==> config.mk <==
export PLATFORM = ihp-sg13g2
export DESIGN_NAME = fpaddsub_issue_collect
export DESIGN_NICKNAME = d
export VERILOG_FILES = /design/src/rtl/fpaddsub_issue_collect.sv
export SDC_FILE = /design/constraint.sdc
export NUM_CORES = 1
export LEC_CHECK = 0
export BUFFER_PORTS_ARGS = -buffer_cell sg13g2_buf_2
export CORE_MARGIN = 20
export CORE_UTILIZATION = 60
export DETAILED_ROUTE_END_ITERATION = 10
export GPL_TIMING_DRIVEN = 1
export HOLD_SLACK_MARGIN = 0.06
export PLACE_DENSITY = 0.82
export SYNTH_ARGS = -nofsm -noshare
export SYNTH_HDL_FRONTEND = slang
export SYNTH_SLANG_ARGS = --single-unit
==> constraint.sdc <==
create_clock -name clk -period 1.7 [get_ports clk]
set_input_delay 0.34 -clock clk [delete_from_list [all_inputs] [get_ports clk]]
set_output_delay 0.34 -clock clk [all_outputs]
set_load 0.1 [all_outputs]
==> src/rtl/fpaddsub_issue_collect.sv <==
// -----------------------------------------------------------------------------
// fpaddsub_issue_collect
//
// Valid/ready wrapper around the fixed-latency FPAddSub core, which has no
// handshake of its own. Operations are accepted upstream and forwarded to the
// core combinationally. A valid/tag delay line, matched to the core latency,
// marks which core outputs are real results. Those results are captured into a
// first-word-fall-through result FIFO. Credit-based backpressure keeps the
// number of in-flight plus buffered results within the FIFO depth, so a result
// is never dropped.
//
// Handshake rule (both sides): a transfer happens on a rising clk edge where
// valid & ready are both high. The source holds its payload stable while
// valid is high and ready is low. in_ready depends only on registered state
// (and rst), never on in_valid or out_ready.
//
// Parameters
//   LATENCY  core cycles from operand sample edge to Z/Flags valid (>=1)
//   DEPTH    result FIFO entries (power of 2, >=2)
//   TAG_W    width of the user tag carried with each op
//
// Optional feature macro: STICKY_FLAGS_EN
//   defined   : sticky_flags accumulates the OR of popped flags until sticky_clr
//   undefined : sticky_flags is tied to 0 and sticky_clr is ignored
//
// Ports
//   clk, rst                 clock, synchronous active-high reset
//   in_valid/in_ready        op request handshake
//   in_a, in_b, in_ctrl      operands and add(0)/subtract(1) select
//   in_tag                   user tag returned with the result
//   core_a, core_b, core_ctrl  combinational copies of in_a, in_b, in_ctrl
//   core_z, core_flags       core result, valid LATENCY cycles after sampling
//   out_valid/out_ready      result handshake (FWFT head of the FIFO)
//   out_z, out_flags, out_tag  result payload
//   sticky_clr, sticky_flags sticky exception flags (feature only)
// -----------------------------------------------------------------------------
module fpaddsub_issue_collect #(
  parameter int LATENCY = 11,
  parameter int DEPTH   = 16,
  parameter int TAG_W   = 4
) (
  input  logic             clk,
  input  logic             rst,
  input  logic             in_valid,
  output logic             in_ready,
  input  logic [31:0]      in_a,
  input  logic [31:0]      in_b,
  input  logic             in_ctrl,
  input  logic [TAG_W-1:0] in_tag,
  output logic [31:0]      core_a,
  output logic [31:0]      core_b,
  output logic             core_ctrl,
  input  logic [31:0]      core_z,
  input  logic [4:0]       core_flags,
  output logic             out_valid,
  input  logic             out_ready,
  output logic [31:0]      out_z,
  output logic [4:0]       out_flags,
  output logic [TAG_W-1:0] out_tag,
  input  logic             sticky_clr,
  output logic [4:0]       sticky_flags
);

  localparam int INF_W = $clog2(LATENCY + 1);
  localparam int CNT_W = $clog2(DEPTH + 1);
  localparam int PTR_W = $clog2(DEPTH);

  logic               acc;
  logic               push;
  logic               pop;
  logic [LATENCY-1:0] vld_sr;
  logic [TAG_W-1:0]   tag_sr [LATENCY];
  logic [INF_W-1:0]   inflight;
  logic [CNT_W-1:0]   count;
  logic [PTR_W-1:0]   wr_ptr;
  logic [PTR_W-1:0]   rd_ptr;
  logic [31:0]        credit_used;

  logic [31:0]        mem_z     [DEPTH];
  logic [4:0]         mem_flags [DEPTH];
  logic [TAG_W-1:0]   mem_tag   [DEPTH];

  // The core has no valid input: it always computes on whatever is presented.
  assign core_a    = in_a;
  assign core_b    = in_b;
  assign core_ctrl = in_ctrl;

  assign acc  = in_valid & in_ready;
  assign push = vld_sr[LATENCY-1];
  assign pop  = out_valid & out_ready;

  // Credit check on registered state only: a pop in this cycle frees its
  // slot for acceptance one cycle later, which keeps in_ready off the
  // out_ready combinational path.
  assign credit_used = 32'(inflight) + 32'(count);
  assign in_ready    = !rst && (credit_used < 32'(DEPTH));

  // Valid delay line; stage LATENCY-1 lines up with the core result.
  always_ff @(posedge clk) begin
    if (rst) begin
      vld_sr <= '0;
    end else begin
      vld_sr[0] <= acc;
      for (int i = 1; i < LATENCY; i++) begin
        vld_sr[i] <= vld_sr[i-1];
      end
    end
  end

  // Tag delay line carries no control meaning, so it needs no reset.
  always_ff @(posedge clk) begin
    tag_sr[0] <= in_tag;
    for (int i = 1; i < LATENCY; i++) begin
      tag_sr[i] <= tag_sr[i-1];
    end
  end

  // Occupancy bookkeeping and FIFO pointers. Pointers wrap naturally because
  // DEPTH is a power of 2.
  always_ff @(posedge clk) begin
    if (rst) begin
      inflight <= '0;
      count    <= '0;
      wr_ptr   <= '0;
      rd_ptr   <= '0;
    end else begin
      inflight <= inflight + INF_W'(acc) - INF_W'(push);
      count    <= count + CNT_W'(push) - CNT_W'(pop);
      if (push) wr_ptr <= wr_ptr + 1'b1;
      if (pop)  rd_ptr <= rd_ptr + 1'b1;
    end
  end

  // Storage. The credit scheme guarantees a push never meets a full FIFO.
  always_ff @(posedge clk) begin
    if (push) begin
      mem_z[wr_ptr]     <= core_z;
      mem_flags[wr_ptr] <= core_flags;
      mem_tag[wr_ptr]   <= tag_sr[LATENCY-1];
    end
  end

  // First-word-fall-through head.
  assign out_valid = (count != '0);
  assign out_z     = mem_z[rd_ptr];
  assign out_flags = mem_flags[rd_ptr];
  assign out_tag   = mem_tag[rd_ptr];

`ifdef STICKY_FLAGS_EN
  // Clear wins over a same-cycle pop; that pop's flags are not recorded.
  always_ff @(posedge clk) begin
    if (rst) begin
      sticky_flags <= '0;
    end else if (sticky_clr) begin
      sticky_flags <= '0;
    end else if (pop) begin
      sticky_flags <= sticky_flags | out_flags;
    end
  end
`else
  logic unused_sticky_clr;
  assign unused_sticky_clr = sticky_clr;
  assign sticky_flags      = 5'b0;
`endif

endmodule

==> impl_metrics.toml, run 1 <==
[clock_tree]
clkLatencyLatePin_ns = 0.35
clk_path_buf_depth = 3
cts_tree = "done"
numCtsBuffers = 109
htreeDepth = 4
cts-root-buf = "buf_16"
clock-sinks = 732
clk_pin_slew_worst_paths_ns = 0.02

[floorplan]
die_height_um = 357
start_util_pct = 60.8
dieArea_um2 = 128000
std_cell_rows = 83
io_pins = 224
chipWidth_um = 357
coreArea_um2 = 99400
taps = 0

[synth]
synth_flop_cell = "dfrbpq_1"
netlist_area_um2 = 60400
synth_top_area_share_pct = 59.3
ys_types = 37
avgSynthCellArea_um2 = 29.9
synth_top_area_cell = "dfrbpq_1"
yosys-top-cells-area = "dfrbpq_1 59%, mux2_1 20%, mux4_1 13%, buf_8 2.7%, buf_1 2.1%"
ys_ff_latch = 732
syn-instance-count = 2019
ys_warn_count = 1
synth-seq-area-share_pct = 59.3

[timing]
drv_slew = 0
tightest_slew_ns = 0.422
hold_viol_final = 0
finClkSkew_ns = 0.00756
fin_crit_ns = 1.85
clock.fmax_ghz = 0.541
setup_viol = 41
fin_tns_setup_ns = -4.60
rsz0062_at_grt = "true"
drv_fanout = 1
period_share_pct = 109
relSlewSlack_pct = 83.2
setup_slack_ns = -0.149

[finish]
area_growth_pct = 22.3
fill_cells = 3423
nets = 3086
fin_util_pct = 74.4
num_antenna_cells = 0
drive_above_1_share_pct = 11.9

[pwr]
leakage_nw = 2270
pwr_density_cell_nw_per_um2 = 543
p_total_mw = 40.1
ir_drop_mv = 7.61

[global_route]
grt_pass1_wl_mm = 155
grt_usage_pct = 10.5
grt_pass1_vias = 20000
antenna_found_initial = 0
grt_max_degree = 17
grt_overflow_total = 0

[setup_path]
end_kind = "output pin"
ff2ff_setup_slack_ns = 0.14
crit_required_ns = 1.36
reg2reg_depth = 6
path_class = "reg -> out"
path_max_fanout = 8
r2r-end = "mem_z[5][24]"
timing.rr.start = "vld_sr[10]"
arrival_ns = 1.51
start_kind = "flip-flop"

[routing]
metal4_length_mm = 1.54
first_iter_violations = 783
wl_per_cell_um = 34.6
avgViaCountPerCell = 6.06
drt_pre_antenna_iters = 4
routed_wl_mm = 103
wl_metal2_mm = 57.9
vias = 18100
route.detailed.drc = 0
wl_metal3_mm = 43.6
ant_nets = 0

[place]
dp_worst_setup_slack_ns = 0.0463
port_buffers = 87
hpwl_mm = 73.7
place_congestion = 0.481

[worst_hold_path]
whs_path_depth = 2
hp-start = "rst"
hold_class = "in -> reg"
whs_endpoint = "count[3]"

[job]
maxCapViolations = 0

[outcome]
status = "complete, but fails checks"
violations = "fanout limit, setup timing"
[through the flow]
stage / std cells / hold WS, ns / instance area, um2
finish: 2978 / 0.145 / 73900
global route: 2978 / 0.0927 / 73900
CTS: 2963 / 0.0964 / 73600
detailed placement: 2831 / 0.184 / 67300
global placement: 2831 / 0.184 / 67300
floorplan: 2754 / 0.184 / 65800
[worst max-delay path by stage]
stage                    to  startpoint  cells after the start  slack, ns
3_3_place_gp      out_z[20]   flip-flop                      6       0.06
2_1_floorplan     out_z[10]   flip-flop                      5       0.11
6_report         out_tag[3]   flip-flop                      6      -0.15
5_1_grt           out_z[28]   flip-flop                      6      -0.26
3_5_place_dp      out_z[20]   flip-flop                      6       0.05
4_1_cts        out_flags[4]   flip-flop                      6      -0.21
[area by class of cell]
type	count	area, um2	area share [%]
tie	737	5350	7.24
multi-input combinational	979	20900	28.3
timing repair buffer	412	6600	8.93
clock inverter	1	10.9	0.0147
clock buffer	113	5130	6.94
inverter	4	21.8	0.0295
sequential	732	35900	48.5
[cells by family after synthesis]
logic type | count (synthesis) | synth area share (%)
other | 2 | 0.0240
DFF | 732 | 59.3
and+or+nand+nor | 88 | 1.33
xor gates and xnor gates | 13 | 0.312
AOI/OAI and AO/OA | 11 | 0.180
muxes | 867 | 32.8
buffers and inverters | 306 | 6.00
[placed cells by master (no fill, tap or decap), types with 6 or more instances in the layout]
cell,n
xnor2_1,7
buf_8,30
nor2b_1,15
buf_4,15
mux2_1,659
xor2_1,6
tiehi,732
mux4_1,205
buf_16,186
buf_2,108
buf_1,182
dfrbpq_1,730
nand2_1,6
nor2_1,32
[flip-flops by register name (all words and copies together), names as in the netlist, 5 cells and up, named ones only]
name       flops
mem_z        512
mem_flags     80
mem_tag       64
tag_sr        44
vld_sr        11
count          5
[routing by layer]
metal | global-route usage [%] | vias to the layer above | part of all wire, %
Metal5 | 0 | - | 0.0078
Metal4 | 0.133 | 2 | 1.5
Metal3 | 16.1 | 242 | 42
Metal2 | 26.7 | 8500 | 56
Metal1 | - | 9311 | -
[cell usage after synthesis (2+ instances only)]
library cell  instances
buf_2                33
nor4_1                2
a22oi_1               2
a21oi_1               3
o21ai_1               5
buf_4                23
dfrbpq_1            732
inv_1                 4
mux2_1              659
nand4_1               4
nor2_1               32
xnor2_1               7
xor2_1                6
or2_1                 2
buf_1               176
buf_16                2
nand2b_2              2
nor3_1                4
nand3_1               5
nand2_1               6
mux2_2                3
nor3_2                3
nor2b_1              15
mux4_1              205
nand2b_1              5
buf_8                68
[power by group]
group          switching, mW  internal, mW
sequential            0.0307          23.4
clock                   4.97          9.65
combinational          0.905          1.17
total                   5.91          34.2
[worst max-delay path, cell delays in order (launching register included)]
cell      delay [ns]
dfrbpq_2        0.20
buf_8           0.11
buf_16          0.09
buf_4           0.11
mux4_1          0.24
mux4_1          0.27
buf_16          0.12
[timing repair]
| action | in CTS | in global routing |
|---|---|---|
| hold endpoints to repair | 4 | 0 |
| resized for setup | 94 | 15 |
| hold buffers | 4 | 0 |
| endpoints found under the setup margin | 42 | 41 |
| setup buffers | 14 | 15 |
Note: power is estimated with default switching activity, not from simulation.
==> run 2, diff against run 1 <==
- ABC_AREA: not set -> 1
==> run 2 against run 1 <==
The run still ends with fanout limit, setup timing unresolved. Fmax is 10% lower. Via count increased by 76%. Sequential share of layout area shrank 3.5 points. Non-clock buffer count is 247 higher. First-iteration DRC count rose to 4.0 times the previous value. Wire length up 44%. Synthesized area increased by 2.9%. Combinational power increased to 2.9 times the previous value.
==> impl_metrics.toml, run 2 <==
[setup_path]
path_class = "reg -> out"
crit_required_ns = 1.36
arrival_ns = 1.72
path_delay_family = "buffers and inverters"
path_max_fanout = 7
slowest_stage = "dfrbpq_2"
start_kind = "flip-flop"
cp_common_cell = "buf_16"
timing.rr.start = "vld_sr[10]"
slowest_delay_ns = 0.25
cp_cell_sequence = "buf_16 > buf_16 > buf_16 > o21ai_1 > nand3_1 > and2_1 > a22oi_1 > buf_2 > buf_16"
end_kind = "output pin"
crit_buf_inv = 5

[floorplan]
start_util_pct = 60.9
taps = 0
coreArea_um2 = 102000
io_pins = 224
chipWidth_um = 362
std_cell_rows = 84
die_height_um = 362
dieArea_um2 = 131000

[finish]
nets = 5117
area_growth_pct = 28.0
final_cell_mix = "816 x o21ai_1, 732 x tiehi, 730 x dfrbpq_1, 664 x nand2_1, 316 x nand3_1"
largest-register = "mem_z"
largest_reg_flops = 512
drive_above_1_share_pct = 12.0
num_antenna_cells = 0
final_common_cell = "o21ai_1"
top_regs = "mem_z x512, mem_flags x80, mem_tag x64"
fill_cells = 3626

[timing]
period_share_pct = 121
fin_crit_ns = 2.06
finClkSkew_ns = 0.0286
drv_fanout = 1
holdWs_ns = 0.166
relSlewSlack_pct = 81.0
setup_slack_ns = -0.356
fin_tns_setup_ns = -7.82
setup_viol = 42
tightest_slew_ns = 0.476
hold_viol_final = 0
clock.fmax_ghz = 0.486
rsz0062_at_grt = "true"
drv_slew = 0

[routing]
wl_per_cell_um = 29.7
vias = 31800
route.detailed.drc = 0
routed_wl_mm = 149
ant_nets = 0
avgViaCountPerCell = 6.36
drt_pre_antenna_iters = 5
first_iter_violations = 3101

[clock_tree]
htreeDepth = 4
cts_tree = "done"
cts-root-buf = "buf_16"
clk_path_buf_depth = 3
numCtsBuffers = 109
clkLatencyLatePin_ns = 0.36
clk_pin_slew_worst_paths_ns = 0.03
clock-sinks = 732

[pwr]
pwr_density_cell_nw_per_um2 = 534
p_int_mw = 33.6
p_total_mw = 42.5
p_sw_mw = 8.85
leakage_nw = 2200
pwr-share-clk_pct = 35.0
ir_drop_mv = 15.9
p_comb_share_pct = 14.2
seq_power_share_pct = 50.8
netSwitchingFraction_pct = 20.8

[job]
maxCapViolations = 0

[synth]
ys_warn_count = 1
yosys-top-cells-area = "dfrbpq_1 58%, o21ai_1 12%, nand2_1 8.2%, a21oi_1 4.9%, nand3_1 4.6%"
synth_flop_cell = "dfrbpq_1"
synth-seq-area-share_pct = 57.7
ys_types = 32
synthTopCellsByCount = "816 x o21ai_1, 732 x dfrbpq_1, 703 x nand2_1"
syn-instance-count = 3908
synth_most_common_cell = "o21ai_1"
netlist_area_um2 = 62200
ys_ff_latch = 732
synth_top_area_share_pct = 57.7
avgSynthCellArea_um2 = 15.9
synth_top_area_cell = "dfrbpq_1"

[global_route]
grt_usage_pct = 13.1
grt_pass1_wl_mm = 206
antenna_found_initial = 0
grt_max_degree = 17
grt_pass1_vias = 29300
grt_overflow_total = 0

[place]
place_congestion = 0.480
hpwl_mm = 93.5
port_buffers = 87

[worst_hold_path]
hold_class = "in -> reg"
hp-start = "core_z[17]"

[outcome]
violations = "fanout limit, setup timing"
status = "complete, but fails checks"
[run 2: cell types whose count changed in the layout (fill, tap and decap cells not counted), moves of 100 or more]
cell,delta
a21oi_1,+283
buf_1,+100
inv_1,+287
mux2_1,-659
mux4_1,-205
nand2_1,+658
nand2b_1,+104
nand3_1,+311
o21ai_1,+811
[run 2: worst paths after layout]
check	depth (start not counted)	slack, ns	end
setup / recovery	9	-0.36	out_z[11]
hold / removal	3	0.17	mem_z[6][17]
hold reg to reg	0	0.19	tag_sr[2][2]
setup reg to reg	7	-0.01	mem_z[9][8]
[run 2: layout make-up]
type,count,area (um2),share of cell area [%]
tie,737,5350,6.72
timing repair buffer,659,10100,12.7
clock buffer,113,5130,6.44
inverter,298,1680,2.12
multi-input combinational,2469,21500,27.0
clock inverter,1,10.9,0.0137
sequential,732,35900,45.1
[run 2: logic make-up after synthesis]
family                    Yosys count  synth area share, %
and+or+nand+nor                  1295                 16.6
AOI/OAI and AO/OA                1167                 17.1
buffers and inverters             705                 8.46
other                               2               0.0233
xor gates and xnor gates            7                0.163
DFF                               732                 57.7
[run 2: metrics by stage]
step	worst slack, ns	utilization (%)	cell area, um2	instances
global placement	-0.0733	69.7	71200	4864
global route	-0.443	77.9	79600	5009
finish	-0.356	77.9	79600	5009
CTS	-0.248	76.3	77900	4992
detailed placement	-0.108	69.7	71200	4865
floorplan	-0.0536	-	67700	4643
[run 2: worst reg2reg max path, delay by kind of cell (launching register included)]
family	cells	stage delay, ns
buffers and inverters	2	0.45
AND/OR/NAND/NOR	4	0.76
AO/OA/AOI/OAI	1	0.08
flip-flops	1	0.30
[run 2: layer usage]
layer	global-route usage (%)	share of wire, %	routed length (um)	vias to the layer above
Metal5	0.0285	0.29	428	-
Metal4	0.928	10	14800	54
Metal3	19.9	40	60200	2118
Metal2	32.8	49	73200	14800
Metal1	-	-	-	14900
[run 2: timing repair]
action	4_1_cts	5_1_grt
hold buffers	4	0
setup endpoints to repair	41	41
setup buffers	9	21
resized for setup	223	191
hold endpoints to repair	4	0
pin swaps	73	125
[run 2: power groups by stage]
stage	combinational, mW	clock, mW	sequential (mW)
global route	6.40	15.4	21.6
floorplan	3.31	0	21.7
detailed placement	4.93	0	21.7
finish	6.04	14.9	21.6
global placement	4.85	0	21.7
CTS	5.36	14.7	21.6
==> run 3, diff against run 2 <==
- PLACE_DENSITY: 0.82 -> 0.92
==> run 3 against run 2 <==
The flow still finishes with violations (fanout limit, setup timing). Worst setup slack worse by 0.12 ns. Final cell count rose by 0.98%. Design area is 1.1% higher. Combinational power increased by 16%. Clock power rose by 5%. Critical path type unchanged. Critical endpoint is now out_z[30].
==> impl_metrics.toml, run 3 (synthesized netlist as in run 2, its figures left out) <==
[outcome]
status = "complete, but fails checks"
violations = "fanout limit, setup timing"

[global_route]
grt_pass1_wl_mm = 299
grt_overflow_total = 0
grt_max_degree = 17
antenna_found_initial = 0
grt_usage_pct = 20.0
grt_pass1_vias = 35800

[finish]
fin_util_pct = 78.8
num_antenna_cells = 0
final_cells = 5058
drive_above_1_share_pct = 13.5
area_growth_pct = 29.4
final_cell_mix = "816 x o21ai_1, 732 x tiehi, 728 x dfrbpq_1, 642 x nand2_1, 316 x nand3_1"
largest-register = "mem_z"
top_regs = "mem_z x512, mem_flags x80, mem_tag x64"
final_common_cell = "o21ai_1"
largest_reg_flops = 512
nets = 5166

[timing]
fin_crit_ns = 2.18
drv_slew = 0
period_share_pct = 128
holdWs_ns = 0.176
fin_tns_setup_ns = -23.16
setup_slack_ns = -0.477
finClkSkew_ns = 0.0240
hold_viol_final = 0
relSlewSlack_pct = 86.8
drv_fanout = 1
clock.fmax_ghz = 0.459
setup_viol = 147
rsz0062_at_grt = "true"
tightest_slew_ns = 0.330

[place]
hpwl_mm = 97.9
place_congestion = 0.483
dpl.cell_count = 4907
port_buffers = 87

[setup_path]
reg2reg_depth = 9
timing.rr.start = "vld_sr[10]"
path_max_fanout = 8
start_kind = "flip-flop"
crit_required_ns = 1.36
r2r-end = "mem_tag[11][1]"
slowest_stage = "dfrbpq_2"
cp_common_cell = "buf_8"
slowest_delay_ns = 0.21
arrival_ns = 1.84
path_class = "reg -> out"
end_kind = "output pin"
ff2ff_setup_slack_ns = -0.25
cp-endpoint = "out_z[30]"
cp_cell_sequence = "inv_4 > buf_8 > buf_8 > buf_8 > buf_2 > buf_1 > a21oi_2 > o21ai_1 > nand3_1 > and2_1 > a22oi_1 > buf_16"

[floorplan]
taps = 0
die_height_um = 362
start_util_pct = 60.9
chipWidth_um = 362
coreArea_um2 = 102000
dieArea_um2 = 131000
std_cell_rows = 84
io_pins = 224

[routing]
first_iter_violations = 7477
wl_per_cell_um = 47.6
drt_pre_antenna_iters = 6
ant_nets = 0
wl_metal2_mm = 86.3
wl_metal3_mm = 84.2
avgViaCountPerCell = 8.13
metal4_length_mm = 65.9
vias = 41100
routed_wl_mm = 241
route.detailed.drc = 0

[worst_hold_path]
hp-start = "core_z[13]"
hold_class = "in -> reg"

[clock_tree]
numCtsBuffers = 109
clkLatencyLatePin_ns = 0.37
cts-root-buf = "buf_16"
htreeDepth = 4
clk_pin_slew_worst_paths_ns = 0.03
cts_tree = "done"
clock-sinks = 732
clk_path_buf_depth = 3

[job]
maxCapViolations = 0

[pwr]
leakage_nw = 2350
pwr_density_cell_nw_per_um2 = 549
p_total_mw = 44.2
ir_drop_mv = 21.6
run 3: changes by cell type in the layout (fill, tap and decap cells not counted), sizes merged:
cell  before  now
buf      768  817
run 3: what timing repair did:
| item | in CTS | in global routing |
|---|---|---|
| hold buffers | 3 | 1 |
| pin swaps | 96 | 116 |
| resized for setup | 325 | 189 |
| endpoints found under the hold margin | 3 | 1 |
| setup endpoints to repair | 41 | 347 |
| setup buffers | 17 | 21 |
run 3: where the power goes:
group | switching (mW) | internal, mW
Combinational | 4.43 | 2.58
Clock | 5.96 | 9.67
Sequential | 0.0952 | 21.5
Total | 10.5 | 33.7
run 3: stage by stage:
step	setup WS, ns	instance area [um2]
after floorplan	-0.0536	67700
after global placement	-0.0306	71500
after detailed placement	-0.0890	71500
after CTS	-0.307	79000
after global routing	-0.547	80500
final	-0.477	80500
run 3: metal layers:
layer / global-route usage (%) / part of all wire, %
Metal2: 48.4 / 36
Metal3: 25.6 / 35
Metal4: 9.02 / 27
Metal5: 0.266 / 1.7
run 3: worst max-delay path, delay by kind of cell, from the launching register on:
kind,cells,cell delay (ns)
buf+inv,7,0.69
compound gates,3,0.35
flops,1,0.21
simple gates,2,0.24
run 3: worst min path at each step:
stage	end	slack, ns	depth (start not counted)
after floorplan	tag_sr[10][0]	0.18	0
final	mem_z[6][13]	0.18	3
after global routing	mem_z[6][13]	0.08	3
after global placement	tag_sr[9][0]	0.18	0
after detailed placement	tag_sr[1][3]	0.18	0
after CTS	tag_sr[0][1]	0.07	1
run 3: cell type report:
| type | count | area, um2 |
|---|---|---|
| Tie cell | 737 | 5350 |
| Clock inverter | 1 | 10.9 |
| Fill cell | 2643 | 21600 |
| Inverter | 298 | 1690 |
| Clock buffer | 113 | 5130 |
| Timing Repair Buffer | 708 | 10700 |
| Multi-Input combinational cell | 2469 | 21700 |
| Sequential cell | 732 | 35900 |
